**src/rtl/zeta_addr_gen_if.sv**
```systemverilog
// rtl/zeta_addr_gen_if.sv - run-control and zeta beat bus between sequencer and NTT butterfly
// Ports (slave = generator side):
//   start, num_blocks      run request and block count, sampled together
//   busy, done             run status, done is a one-cycle pulse
//   rom_addr[2]            lane 0/1 zeta ROM addresses (ROM has 1-cycle registered read)
//   zeta_valid/zeta_ready  beat handshake, zeta_last marks final beat, zeta_beat is beat index
`ifndef NTT_STAGE_CNT
`define NTT_STAGE_CNT 8
`endif

interface zeta_addr_gen_if #(
    parameter int L = `NTT_STAGE_CNT
);
    logic           start;
    logic [7:0]     num_blocks;
    logic           busy;
    logic           done;
    logic [L-2:0]   rom_addr [2];
    logic           zeta_valid;
    logic           zeta_ready;
    logic           zeta_last;
    logic [L-3:0]   zeta_beat;

    modport master (
        output start, num_blocks, zeta_ready,
        input  busy, done, rom_addr, zeta_valid, zeta_last, zeta_beat
    );

    modport slave (
        input  start, num_blocks, zeta_ready,
        output busy, done, rom_addr, zeta_valid, zeta_last, zeta_beat
    );
endinterface

```
**src/rtl/zeta_addr_gen.sv**
```systemverilog
// rtl/zeta_addr_gen.sv - zeta ROM address sequencer for one NTT stage, two butterflies per beat
// Ports:
//   clk    rising-edge clock
//   rst_n  asynchronous active-low reset
//   bus    zeta_addr_gen_if.slave: start/num_blocks in, busy/done out,
//          rom_addr[2] to the stage zeta ROM, zeta_valid/ready/last/beat beat stream
`ifndef NTT_STAGE_CNT
`define NTT_STAGE_CNT 8
`endif

module zeta_addr_gen #(
    parameter int STAGE = 1,
    parameter int L     = `NTT_STAGE_CNT
) (
    input  logic            clk,
    input  logic            rst_n,
    zeta_addr_gen_if.slave  bus
);
    localparam int AW    = L - 1;
    localparam int BW    = L - 2;
    localparam int SHIFT = L - 1 - STAGE;
    localparam logic [BW-1:0] CNT_LAST = '1;
    localparam logic [BW-1:0] CNT_ONE  = BW'(1);

    typedef enum logic [1:0] {IDLE, RUN, FLUSH} state_t;

    state_t          state_q;
    logic [BW-1:0]   cnt_q;
    logic [7:0]      blk_q;
    logic [7:0]      nblk_q;
    logic [AW-1:0]   saved_q [2];
    logic            valid_q;
    logic            last_q;
    logic [BW-1:0]   beat_q;
    logic            busy_q;
    logic            done_q;

    logic            advance;
    logic            issue;
    logic            final_beat;
    logic [AW-1:0]   issue_addr [2];

    // Butterfly index b = 2*cnt + lane; the table index is its top STAGE bits.
    // After the shift the upper SHIFT bits are already zero, which gives the
    // truncation to STAGE bits and the zero extension in one step.
    function automatic logic [AW-1:0] lane_addr(input logic [BW-1:0] c, input logic lane);
        logic [AW-1:0] b;
        b = {c, lane};
        return b >> SHIFT;
    endfunction

    // The display register can take a new beat when empty or being consumed.
    assign advance    = !valid_q || bus.zeta_ready;
    assign issue      = (state_q == RUN) && advance;
    assign final_beat = (cnt_q == CNT_LAST) && (blk_q == nblk_q - 8'd1);

    always_comb begin
        issue_addr[0] = lane_addr(cnt_q, 1'b0);
        issue_addr[1] = lane_addr(cnt_q, 1'b1);
    end

    // When not issuing, replay the displayed beat's address so the ROM's
    // registered output stays put during a stall.
    always_comb begin
        for (int j = 0; j < 2; j++) begin
            bus.rom_addr[j] = issue ? issue_addr[j] : saved_q[j];
        end
    end

    always_ff @(posedge clk or negedge rst_n) begin
        if (!rst_n) begin
            state_q    <= IDLE;
            cnt_q      <= '0;
            blk_q      <= '0;
            nblk_q     <= '0;
            saved_q[0] <= '0;
            saved_q[1] <= '0;
            valid_q    <= 1'b0;
            last_q     <= 1'b0;
            beat_q     <= '0;
            busy_q     <= 1'b0;
            done_q     <= 1'b0;
        end else begin
            done_q <= 1'b0;

            // ROM data for an issued beat appears one cycle later, so the
            // beat qualifiers are registered alongside it.
            if (advance) begin
                valid_q <= issue;
                if (issue) begin
                    beat_q <= cnt_q;
                    last_q <= final_beat;
                end else begin
                    last_q <= 1'b0;
                end
            end

            case (state_q)
                IDLE: begin
                    if (bus.start) begin
                        if (bus.num_blocks != 8'd0) begin
                            state_q <= RUN;
                            busy_q  <= 1'b1;
                            cnt_q   <= '0;
                            blk_q   <= '0;
                            nblk_q  <= bus.num_blocks;
                        end else begin
                            done_q  <= 1'b1;
                        end
                    end
                end
                RUN: begin
                    if (issue) begin
                        saved_q[0] <= issue_addr[0];
                        saved_q[1] <= issue_addr[1];
                        cnt_q      <= cnt_q + CNT_ONE;
                        if (cnt_q == CNT_LAST) begin
                            blk_q <= blk_q + 8'd1;
                        end
                        if (final_beat) begin
                            state_q <= FLUSH;
                        end
                    end
                end
                FLUSH: begin
                    // Only the final beat can be in flight here.
                    if (valid_q && bus.zeta_ready && last_q) begin
                        state_q <= IDLE;
                        busy_q  <= 1'b0;
                        done_q  <= 1'b1;
                    end
                end
                default: state_q <= IDLE;
            endcase
        end
    end

    assign bus.busy       = busy_q;
    assign bus.done       = done_q;
    assign bus.zeta_valid = valid_q;
    assign bus.zeta_last  = last_q;
    assign bus.zeta_beat  = beat_q;
endmodule

```
**src/flat_wrapper.sv**
```systemverilog
// flat-port wrapper written by rule: the top's interface ports become plain ports
module zeta_addr_gen_flat 
#(
    parameter int STAGE = 1,
    parameter int L     = `NTT_STAGE_CNT
)
  (clk, rst_n, bus_start, bus_num_blocks, bus_zeta_ready, bus_busy, bus_done, bus_rom_addr, bus_zeta_valid, bus_zeta_last, bus_zeta_beat);
  zeta_addr_gen_if #(.L(L)) bus_i ();
  input  logic clk;
  input  logic rst_n;
  input wire logic [$bits(bus_i.start)-1:0] bus_start;
  input wire logic [$bits(bus_i.num_blocks)-1:0] bus_num_blocks;
  input wire logic [$bits(bus_i.zeta_ready)-1:0] bus_zeta_ready;
  output wire logic [$bits(bus_i.busy)-1:0] bus_busy;
  output wire logic [$bits(bus_i.done)-1:0] bus_done;
  output wire logic [$bits(bus_i.rom_addr)-1:0] bus_rom_addr;
  output wire logic [$bits(bus_i.zeta_valid)-1:0] bus_zeta_valid;
  output wire logic [$bits(bus_i.zeta_last)-1:0] bus_zeta_last;
  output wire logic [$bits(bus_i.zeta_beat)-1:0] bus_zeta_beat;
  assign bus_i.start = bus_start;
  assign bus_i.num_blocks = bus_num_blocks;
  assign bus_i.zeta_ready = bus_zeta_ready;
  assign bus_busy = bus_i.busy;
  assign bus_done = bus_i.done;
  assign bus_rom_addr = {>>{bus_i.rom_addr}};
  assign bus_zeta_valid = bus_i.zeta_valid;
  assign bus_zeta_last = bus_i.zeta_last;
  assign bus_zeta_beat = bus_i.zeta_beat;
  zeta_addr_gen #(.STAGE(STAGE), .L(L)) u_core (.clk(clk), .rst_n(rst_n), .bus(bus_i));
endmodule
```
**config.mk**
```make
export PLATFORM = ihp-sg13g2
export DESIGN_NAME = zeta_addr_gen_flat
export DESIGN_NICKNAME = d
export VERILOG_FILES = /design/src/rtl/zeta_addr_gen_if.sv /design/src/rtl/zeta_addr_gen.sv /design/src/flat_wrapper.sv
export SDC_FILE = /design/constraint.sdc
export NUM_CORES = 1
export LEC_CHECK = 0
export BUFFER_PORTS_ARGS = -buffer_cell sg13g2_buf_2
export CAP_MARGIN = 20
export CORE_MARGIN = 22
export CORE_UTILIZATION = 35
export DETAILED_ROUTE_END_ITERATION = 8
export PLACE_DENSITY_LB_ADDON = 0.25
export SETUP_SLACK_MARGIN = 0.4
export SLEW_MARGIN = 20
export SYNTH_ARGS = -nofsm -noshare
export SYNTH_HDL_FRONTEND = slang
export SYNTH_SLANG_ARGS = --single-unit
```
**constraint.sdc**
```tcl
create_clock -name clk -period 2.25 [get_ports clk]
set_clock_uncertainty 0.15 [all_clocks]
set_input_delay 0.1125 -clock clk [delete_from_list [all_inputs] [get_ports clk]]
set_output_delay 0.1125 -clock clk [all_outputs]
set_load 0.02 [all_outputs]
```
==> results of run 1 <==
[flip-flops by register name (all words and copies together) (netlist names)]
register / flops
u_core.blk_q: 8
u_core.nblk_q: 8
u_core.bus.zeta_beat: 6
u_core.cnt_q: 6
u_core.state_q: 2
u_core.bus.busy: 1
u_core.bus.done: 1
u_core.bus.zeta_last: 1
u_core.bus.zeta_valid: 1
[worst max-delay path, delay by kind of cell]
kind	cells	cell delay, ns
buffers and inverters	2	0.42
XOR/XNOR	1	0.13
AND/OR/NAND/NOR	5	0.88
[final timing paths]
| kind | from | to | slack, ns | depth (start not counted) |
|---|---|---|---|---|
| hold reg to reg | u_core.bus.busy$_DFFE_PN0P_ | u_core.bus.busy$_DFFE_PN0P_ | 0.15 | 2 |
| min in group asynchronous | rst_n | u_core.blk_q[1]$_DFFE_PN0P_ | 0.31 | 2 |
| setup / recovery | bus_zeta_ready | u_core.blk_q[3]$_DFFE_PN0P_ | 0.66 | 8 |
| hold / removal | u_core.bus.busy$_DFFE_PN0P_ | u_core.bus.busy$_DFFE_PN0P_ | 0.15 | 2 |
| setup reg to reg | u_core.state_q[0]$_DFFE_PN0P_ | u_core.blk_q[3]$_DFFE_PN0P_ | 0.68 | 6 |
| max in group asynchronous | rst_n | u_core.bus.zeta_beat[1]$_DFFE_PN0P_ | 1.14 | 4 |
[cell usage after synthesis, drive strengths merged]
master / instances
nand4: 11
nor4: 4
inv: 9
dfrbpq: 34
nor3: 4
a21oi: 5
mux2: 12
and3: 2
buf: 16
o21ai: 10
a221oi: 1
and4: 1
nand3: 6
nand2b: 6
tielo: 1
nor2: 16
or4: 2
and2: 2
xnor2: 9
nand2: 14
a22oi: 2
xor2: 8
nor2b: 3
[cells by family (layout without fill, tap and decap cells)]
group                     after synthesis  after routing
and+or+nand+nor                        71             71
DFF                                    34             34
buffers and inverters                  25             65
AOI/OAI and AO/OA                      18             18
xor gates and xnor gates               17             17
muxes                                  12             12
other                                   1             12
[through the flow]
step | hold WS, ns | utilization (%) | total power (W) | std cells
final | 0.1474 | 43.04 | 0.001470 | 229
after global routing | 0.1776 | 43.04 | 0.001543 | 229
after CTS | 0.1531 | 43.04 | 0.001487 | 229
after detailed placement | 0.1407 | 39.04 | 0.001171 | 203
after global placement | 0.1396 | 39.04 | 0.001168 | 203
after floorplan | 0.05807 | - | 0.001104 | 189
[power by group]
group          switching [W]  internal (W)
Clock               0.000146      0.000154
Combinational      0.0000908     0.0000958
Sequential         0.0000570      0.000926
Total               0.000294       0.00118
[routing by layer]
| layer | routed length, um | up-vias | track usage (%) |
|---|---|---|---|
| Metal4 | 21 | 0 | 0 |
| Metal1 | - | 714 | - |
| Metal5 | 0 | - | 0 |
| Metal3 | 2814 | 8 | 7.611 |
| Metal2 | 2588 | 589 | 9.095 |
[repair_timing]
item,4_1_cts,5_1_grt
setup buffers,0,0
setup endpoints to repair,0,0
resized for setup,0,0
endpoints found under the hold margin,13,0
hold buffers,11,0
[final cells by class]
class	instances	area share, %
Sequential cell	34	45.11
Multi-Input combinational cell	118	34.89
Timing Repair Buffer	41	11.89
Clock buffer	9	3.538
Tie cell	12	2.359
Inverter	9	1.327
Clock inverter	6	0.8845
==> results.sh, run 1 <==
export IMPL_status="complete, no violations"
export IMPL_critPathLaunchType="input port"
export IMPL_crit_type="in2reg"
export IMPL_drcViolationCount=0
export IMPL_num_antenna_cells=0
export IMPL_synth_simple_area_share_pct=20.57
export IMPL_path_cells="dlygate4sd3_1 > buf_2 > nand2b_1 > nand2b_1 > nor2_1 > nand4_1 > xor2_1 > nor2_1"
export IMPL_viasPerCell=5.725
export IMPL_fin_nets=237
export IMPL_place_ws_ns=0.7001
export IMPL_finalCriticalPeriod_ns=1.591
export IMPL_synthTopCellsByArea="dfrbpq_1 (53%), mux2_1 (5.8%), xnor2_1 (4.1%), nand4_1 (3.8%), nor2_1 (3.7%)"
export IMPL_placed_area_um2=3349
export IMPL_dieArea_um2=19280
export IMPL_max_freq_mhz=628.5
export IMPL_cts_buffers=9
export IMPL_rows=24
export IMPL_grt_pass1_wl_mm=8.524
export IMPL_numPortBuffers=23
export IMPL_drv_fanout=0
export IMPL_start_util_pct=36.72
export IMPL_coreArea_um2=8578
export IMPL_hpwl_mm=4.216
export IMPL_ys_warn_count=1
export IMPL_maxCapViolCount=0
export IMPL_final_common_cell="dfrbpq_1"
export IMPL_drt_iter0_drc=32
export IMPL_finalCritPeriodShare_pct=70.72
export IMPL_synth_area_mux_share_pct=7.028
export IMPL_mostFrequentLayoutCells="dfrbpq_1 (34), buf_2 (23), nor2_1 (16), inv_1 (15), nand2_1 (14)"
export IMPL_cp_required_ns=2.21
export IMPL_ios=36
export IMPL_synth_top_area_cell="dfrbpq_1"
export IMPL_p_per_area_nw_per_um2=398.2
export IMPL_antenna_found_initial=0
export IMPL_cts_max_path_buffers=2
export IMPL_ys_ff_latch=34
export IMPL_report_final_slew_viol_count=0
export IMPL_clockRootBuffer="buf_4"
export IMPL_final_antenna_net_count=0
export IMPL_path_clk_slew_ns=0.04
export IMPL_avgRoutedWirePerCell_um=23.69
export IMPL_slew_headroom_pct=87.41
export IMPL_final_cell_area_um2=3692
export IMPL_cpMaxStageDelayCell="dlygate4sd3_1"
export IMPL_insertion_delay_ns=0.23
export IMPL_leakage_nw=319.3
export IMPL_die_w_um=138.9
export IMPL_vias=1311
export IMPL_tritoncts="done"
export IMPL_peakVddDrop_uv=2443
export IMPL_synth_distinct_cells=27
export IMPL_nFillCells=546
export IMPL_die_height_um=138.9
export IMPL_synth_top_cell_area_share_pct=52.88
export IMPL_well_tap_count=0
export IMPL_syn_inst=178
export IMPL_hold_viol=0
export IMPL_grt_setup_unrepaired="false"
export IMPL_synthXorXnorAreaFrac_pct=7.834
export IMPL_seqCellArea_um2=1666
export IMPL_cts_max_level=3
export IMPL_drt_total_wl_mm=5.425
export IMPL_drive_above_1_share_pct=15.28
export IMPL_hold_path_class="reg2reg"
export IMPL_final_setup_viol_count=0
export IMPL_grt_pass1_vias=1412
export IMPL_multi_input_area_um2=1288
export IMPL_worst_pin_slew_ns=0.3156
export IMPL_area_growth_pct=17.22
export IMPL_critical_path_max_stage_delay_ns=0.35
export IMPL_cts_sinks=34
export IMPL_cp_max_fo=8
export IMPL_grt_ovfl_total=0
export IMPL_grt_max_degree=9
export IMPL_grt_use_total_pct=4.144
export IMPL_tns_ns=0
export IMPL_synth_seq_area_share_pct=52.88
export IMPL_place_congestion=0.5213
export IMPL_synth_compound_area_share_pct=5.470
export IMPL_worst_slack_ns=0.6588
export IMPL_avgSynthCellArea_um2=17.70
export IMPL_synth_comb_area_leader="simple AND/OR/NAND/NOR gates"
export IMPL_drtPass1Iterations=4
export IMPL_crit_arrival_ns=1.55
export IMPL_end_kind="flip-flop"
export IMPL_syn_area_um2=3150
Note: power is estimated with default switching activity, not from simulation.
==> run 2: changes to the inputs <==
Settings changed: ABC_AREA from default to 1.
Clock period 2.25 ns to 1.4 ns, I/O delays scaled along.
==> results.sh, run 2 <==
export IMPL_status="finished, violations left"
export IMPL_violations="negative hold slack"
export IMPL_place_ws_ns=0.01365
export IMPL_drt_total_wl_mm=7.169
export IMPL_max_freq_mhz=739.6
export IMPL_num_antenna_cells=0
export IMPL_finalCritPeriodShare_pct=96.57
export IMPL_holdPathStages=5
export IMPL_hold_path_class="in2reg"
export IMPL_place_congestion=0.4946
export IMPL_synth_compound_area_share_pct=8.099
export IMPL_synth_seq_area_share_pct=49.57
export IMPL_viasPerCell=4.872
export IMPL_critical_path_max_stage_delay_ns=0.19
export IMPL_final_cell_area_um2=5118
export IMPL_grt_setup_unrepaired="true"
export IMPL_report_final_slew_viol_count=0
export IMPL_insertion_delay_ns=0.23
export IMPL_cpMaxStageDelayCell="dfrbpq_2"
export IMPL_mostFrequentLayoutCells="buf_1 (51), nand2_1 (32), inv_1 (31), buf_2 (30), nor2_2 (23)"
export IMPL_rows=25
export IMPL_avgSynthCellArea_um2=14.00
export IMPL_syn_area_um2=3360
export IMPL_worst_pin_slew_ns=0.2159
export IMPL_synthTopCellsByArea="dfrbpq_1 (50%), nand2_1 (9.9%), nor2_1 (6.7%), inv_1 (5.3%), a21oi_1 (4.0%)"
export IMPL_grt_ovfl_total=0
export IMPL_grt_pass1_vias=1730
export IMPL_synth_comb_area_leader="simple AND/OR/NAND/NOR gates"
export IMPL_maxCapViolCount=0
export IMPL_syn_inst=240
export IMPL_finalCriticalPeriod_ns=1.352
export IMPL_well_tap_count=0
export IMPL_ios=36
export IMPL_peakVddDrop_uv=7477
export IMPL_cp_required_ns=1.37
export IMPL_numPortBuffers=23
export IMPL_die_height_um=142.0
export IMPL_avgRoutedWirePerCell_um=20.03
export IMPL_final_setup_viol_count=0
export IMPL_grt_pass1_wl_mm=10.58
export IMPL_cts_buffers=9
export IMPL_drt_iter0_drc=67
export IMPL_placed_area_um2=3727
export IMPL_path_delay_family="simple AND/OR/NAND/NOR gates"
export IMPL_critPathLaunchType="flip-flop"
export IMPL_clockRootBuffer="buf_4"
export IMPL_vias=1744
export IMPL_r2r_worst_path_cells=12
export IMPL_ys_warn_count=1
export IMPL_area_growth_pct=52.32
export IMPL_crit_top_cell="nand2_1"
export IMPL_synth_simple_area_share_pct=28.67
export IMPL_final_antenna_net_count=0
export IMPL_dp_cells=277
export IMPL_drive_above_1_share_pct=36.87
export IMPL_hpwl_mm=4.753
export IMPL_synth_top_cell_area_share_pct=49.57
export IMPL_hold_slack_ns=-0.01061
export IMPL_path_buf_inv=1
export IMPL_hold_viol=1
export IMPL_reg2reg_slack_ns=0.05
export IMPL_antenna_found_initial=0
export IMPL_final_common_cell="buf_1"
export IMPL_drcViolationCount=0
export IMPL_grt_use_total_pct=4.814
export IMPL_slew_headroom_pct=91.39
export IMPL_path_cells="nor3_2 > nand3_1 > buf_1 > nand2_2 > xnor2_1 > nand2_1 > nor2_1 > nand2_1 > nand2_1 > nand2_1 > nand2_1 > nand2_1"
export IMPL_die_w_um=142.0
export IMPL_cts_sinks=34
export IMPL_synthFlopType="dfrbpq_1"
export IMPL_cts_max_level=3
export IMPL_worst_slack_ns=0.04799
export IMPL_end_kind="flip-flop"
export IMPL_grt_max_degree=9
export IMPL_synthXorXnorAreaFrac_pct=3.024
export IMPL_synth_most_common_cell="nand2_1"
export IMPL_tns_ns=0
export IMPL_p_per_area_nw_per_um2=879.8
export IMPL_tritoncts="done"
export IMPL_cts_max_path_buffers=2
export IMPL_path_clk_slew_ns=0.04
export IMPL_nFillCells=508
export IMPL_start_util_pct=36.49
export IMPL_final_cells=358
export IMPL_largest_registers="u_core.blk_q x8, u_core.nblk_q x8"
export IMPL_ys_ff_latch=34
export IMPL_leakage_nw=296.7
export IMPL_coreArea_um2=9208
export IMPL_drv_fanout=0
export IMPL_cp_max_fo=4
export IMPL_synth_top_area_cell="dfrbpq_1"
export IMPL_cp_num_cells=12
export IMPL_synth_distinct_cells=25
export IMPL_dieArea_um2=20160
export IMPL_drtPass1Iterations=4
export IMPL_synth_area_mux_share_pct=1.620
export IMPL_crit_arrival_ns=1.32
export IMPL_fin_nets=366
export IMPL_crit_type="reg2reg"
export IMPL_ys_top_cells_by_count="nand2_1 (46), dfrbpq_1 (34), inv_1 (33)"
-- run 2: cell types whose count changed in the layout (fill, tap and decap cells not counted), sizes merged, moves of 9 or more --
cell   delta
nor2     +24
nand4     -9
nand2    +32
buf      +69
a21oi    +10
inv      +24
mux2      -9
-- run 2: what timing repair did --
item                       CTS  global route
resized for setup           49            49
setup endpoints to repair   34            33
pin swaps                   23            26
hold buffers                 9             0
setup buffers               36            21
hold endpoints to repair    12             0
-- run 2: path summary, 6_finish.rpt --
path                                               from                             to
min                                           bus_start   u_core.nblk_q[0]$_DFFE_PN0P_
min reg2reg                 u_core.bus.busy$_DFFE_PN0P_    u_core.bus.busy$_DFFE_PN0P_
max in group asynchronous                         rst_n    u_core.blk_q[0]$_DFFE_PN0P_
min in group asynchronous                         rst_n    u_core.blk_q[7]$_DFFE_PN0P_
max                        u_core.nblk_q[1]$_DFFE_PN0P_  u_core.state_q[0]$_DFFE_PN0P_
max reg2reg                u_core.nblk_q[1]$_DFFE_PN0P_  u_core.state_q[0]$_DFFE_PN0P_
-- run 2: routing by layer --
layer | wire (um) | global-route usage [%] | vias up
Metal5 | 0 | 0 | -
Metal2 | 4155 | 11.79 | 725
Metal3 | 2897 | 7.925 | 22
Metal1 | - | - | 997
Metal4 | 116 | 0 | 0
-- run 2: where the power goes --
part	total [W]	switching, W	internal, W
Clock	0.000484	0.000236	0.000248
Combinational	0.00212	0.000926	0.00119
Sequential	0.00190	0.000130	0.00177
-- run 2: tightest hold or removal path, cell delays in order --
cell and delay, ns:
buf_2 0.07, nand2_2 0.04, inv_1 0.07, nand2_1 0.05, o21ai_1 0.04
-- run 2: area by class of cell --
type	count	area (um^2)	share of cell area (%)
flip-flops and latches	34	1687	32.97
multi-input cells	156	1586	30.98
repair buffers	108	1379	26.94
inverters	33	215.9	4.218
clock buffers	9	130.6	2.552
tie cells	12	87.09	1.702
clock inverters	6	32.66	0.6381
-- run 2: per-stage QoR --
stage | power (W) | utilization (%) | hold WS [ns]
3_3_place_gp | 0.002994 | 40.47 | 0.09035
6_report | 0.004503 | 55.59 | -0.01061
2_1_floorplan | 0.002687 | - | 0.01701
5_1_grt | 0.004750 | 55.59 | -0.002457
3_5_place_dp | 0.003010 | 40.47 | 0.09578
4_1_cts | 0.003977 | 50.01 | -0.009492
-- run 2: cells by family after synthesis --
| logic type | count (synthesis) |
|---|---|
| buffers and inverters | 49 |
| DFF | 34 |
| AOI/OAI and AO/OA | 29 |
| and+or+nand+nor | 117 |
| other | 1 |
| xor gates and xnor gates | 7 |
| muxes | 3 |
==> run 3: changes to the inputs <==
Settings changed: CORE_UTILIZATION 35 to 51, CTS_BUF_LIST from default to sg13g2_buf_4 sg13g2_buf_8.
==> results.sh, run 3 (synthesized netlist as in run 2, its figures left out) <==
export IMPL_status="finished, violations left"
export IMPL_violations="negative setup slack"
export IMPL_tritoncts="done"
export IMPL_peakVddDrop_uv=11960
export IMPL_num_antenna_cells=0
export IMPL_report_final_slew_viol_count=0
export IMPL_fin_util_pct=78.17
export IMPL_slew_headroom_pct=90.08
export IMPL_area_growth_pct=48.92
export IMPL_critPathLaunchType="flip-flop"
export IMPL_metal2_usage_pct=15.58
export IMPL_drt_total_wl_mm=8.174
export IMPL_dieArea_um2=15670
export IMPL_path_clk_slew_ns=0.04
export IMPL_crit_arrival_ns=1.42
export IMPL_antenna_found_initial=0
export IMPL_vias=1895
export IMPL_viasPerCell=5.477
export IMPL_path_cells="buf_1 > inv_1 > nor2_1 > nand2_1 > a21oi_1 > nand2_1 > nor2_1 > nand2_1 > nor2_1 > nand2_1 > nand2_1 > nand2_1 > nand2_1 > nand2_1"
export IMPL_ios=36
export IMPL_drv_fanout=0
export IMPL_hpwl_mm=4.635
export IMPL_grt_use_total_pct=6.035
export IMPL_grt_max_degree=9
export IMPL_avgRoutedWirePerCell_um=23.62
export IMPL_power_frac_seq_pct=43.1
export IMPL_reg2reg_to="u_core.state_q[0]$_DFFE_PN0P_"
export IMPL_well_tap_count=0
export IMPL_coreArea_um2=6401
export IMPL_intPower_w=0.003116
export IMPL_p_comb_share_pct=45.4
export IMPL_drt_iter0_drc=104
export IMPL_worst_slack_ns=-0.05075
export IMPL_r2r_worst_path_cells=14
export IMPL_max_freq_mhz=689.3
export IMPL_cts_max_level=3
export IMPL_dp_cells=273
export IMPL_fin_nets=353
export IMPL_cp_required_ns=1.36
export IMPL_die_w_um=125.2
export IMPL_place_congestion=0.5099
export IMPL_maxCapViolCount=0
export IMPL_holdPathStages=5
export IMPL_crit_path_start="u_core.nblk_q[0]$_DFFE_PN0P_"
export IMPL_grt_setup_unrepaired="true"
export IMPL_globalRoute_busiestLayer="Metal2"
export IMPL_finalCriticalPeriod_ns=1.451
export IMPL_grt_use_metal3_pct=9.345
export IMPL_leakage_nw=133.1
export IMPL_p_sw_w=0.001361
export IMPL_placed_area_um2=3696
export IMPL_start_util_pct=52.49
export IMPL_drtPass1Iterations=4
export IMPL_end_kind="flip-flop"
export IMPL_final_common_cell="buf_1"
export IMPL_reg2reg_slack_ns=-0.05
export IMPL_switching_share_pct=30.40
export IMPL_crit_type="reg2reg"
export IMPL_hold_path_class="in2reg"
export IMPL_hold_viol=0
export IMPL_cts_sinks=34
export IMPL_insertion_delay_ns=0.23
export IMPL_final_cells=346
export IMPL_hold_path_end="u_core.nblk_q[0]$_DFFE_PN0P_"
export IMPL_final_cell_area_um2=5004
export IMPL_grt_pass1_wl_mm=10.32
export IMPL_die_height_um=125.2
export IMPL_p_per_area_nw_per_um2=894.9
export IMPL_grt_util_metal4_pct=0
export IMPL_final_antenna_net_count=0
export IMPL_drcViolationCount=0
export IMPL_min_from="bus_start"
export IMPL_cpMaxStageDelayCell="dfrbpq_2"
export IMPL_crit_top_cell="nand2_1"
export IMPL_hold_slack_ns=0.01450
export IMPL_nFillCells=263
export IMPL_critical_path_max_stage_delay_ns=0.20
export IMPL_clockRootBuffer="buf_4"
export IMPL_largest_registers="u_core.blk_q x8, u_core.nblk_q x8"
export IMPL_mostFrequentLayoutCells="buf_1 (37), inv_1 (34), nand2_1 (33), buf_2 (29), dfrbpq_1 (24)"
export IMPL_pwr_share_clk_pct=11.5
export IMPL_cp_max_fo=4
export IMPL_final_setup_viol_count=3
export IMPL_drive_above_1_share_pct=35.84
export IMPL_finalCritPeriodShare_pct=103.6
export IMPL_numPortBuffers=23
export IMPL_regToRegStartpoint="u_core.nblk_q[0]$_DFFE_PN0P_"
export IMPL_cts_buffers=9
export IMPL_worst_pin_slew_ns=0.2486
export IMPL_power_total_w=0.004478
export IMPL_grt_pass1_vias=1757
export IMPL_rows=21
export IMPL_grt_ovfl_total=0
export IMPL_cts_max_path_buffers=2
[run 3: cell count changes in the layout (fill, tap and decap cells not counted), moves of 2 or more]
cell | before | now
inv_1 | 31 | 34
buf_1 | 51 | 37
a21oi_1 | 5 | 7
dfrbpq_2 | 12 | 10
dfrbpq_1 | 22 | 24
a21oi_2 | 10 | 8
buf_8 | 9 | 12
[run 3: worst max path at each step]
| stage | cells after the start | end |
|---|---|---|
| 4_1_cts | 9 | u_core.state_q[1]$_DFFE_PN0P_ |
| 6_report | 14 | u_core.state_q[0]$_DFFE_PN0P_ |
| 3_5_place_dp | 9 | u_core.bus.zeta_last$_DFFE_PN0P_ |
| 3_3_place_gp | 9 | u_core.state_q[1]$_DFFE_PN0P_ |
| 5_1_grt | 15 | u_core.state_q[0]$_DFFE_PN0P_ |
| 2_1_floorplan | 9 | u_core.state_q[1]$_DFFE_PN0P_ |
[run 3: final cells by class]
| type | count | area [um^2] | area share, % |
|---|---|---|---|
| clock buffer | 9 | 130.6 | 2.611 |
| sequential | 34 | 1684 | 33.65 |
| multi-input combinational | 156 | 1568 | 31.33 |
| tie | 12 | 87.09 | 1.740 |
| inverter | 33 | 201.4 | 4.025 |
| timing repair buffer | 95 | 1295 | 25.89 |
| clock inverter | 7 | 38.10 | 0.7614 |
[run 3: power by group through the flow]
stage               clock [W]  combinational (W)  sequential, W
floorplan                   0           0.000725        0.00196
global placement            0            0.00104        0.00193
detailed placement          0            0.00107        0.00194
CTS                  0.000508            0.00141        0.00192
global route         0.000569            0.00219        0.00196
finish               0.000517            0.00203        0.00193
[run 3: worst max-delay path: cells and delay by family, from the launching register on]
| kind | cells | cell delay (ns) |
|---|---|---|
| buffers and inverters | 2 | 0.18 |
| AND/OR/NAND/NOR | 11 | 0.70 |
| AO/OA/AOI/OAI | 1 | 0.11 |
| flip-flops | 1 | 0.20 |
[run 3: per-stage QoR]
| stage | setup TNS (ns) | setup slack [ns] |
|---|---|---|
| final | -0.07040 | -0.05075 |
| after global routing | -0.4854 | -0.1557 |
| after CTS | 0 | 0.03677 |
| after detailed placement | 0 | 0.01140 |
| after global placement | 0 | 0.01715 |
| after floorplan | 0 | 0.1946 |
[run 3: routing by layer]
metal	wire length, um	share of wire [%]	up-vias
Metal1	-	-	969
Metal2	4630	57	867
Metal3	3086	38	59
Metal4	457	5.6	0
Metal5	0	0	-
[run 3: repair_timing]
item,in CTS,in global routing
resized for setup,29,62
pin swaps,16,17
endpoints found under the setup margin,33,35
endpoints found under the hold margin,10,1
setup buffers,26,21
hold buffers,9,1
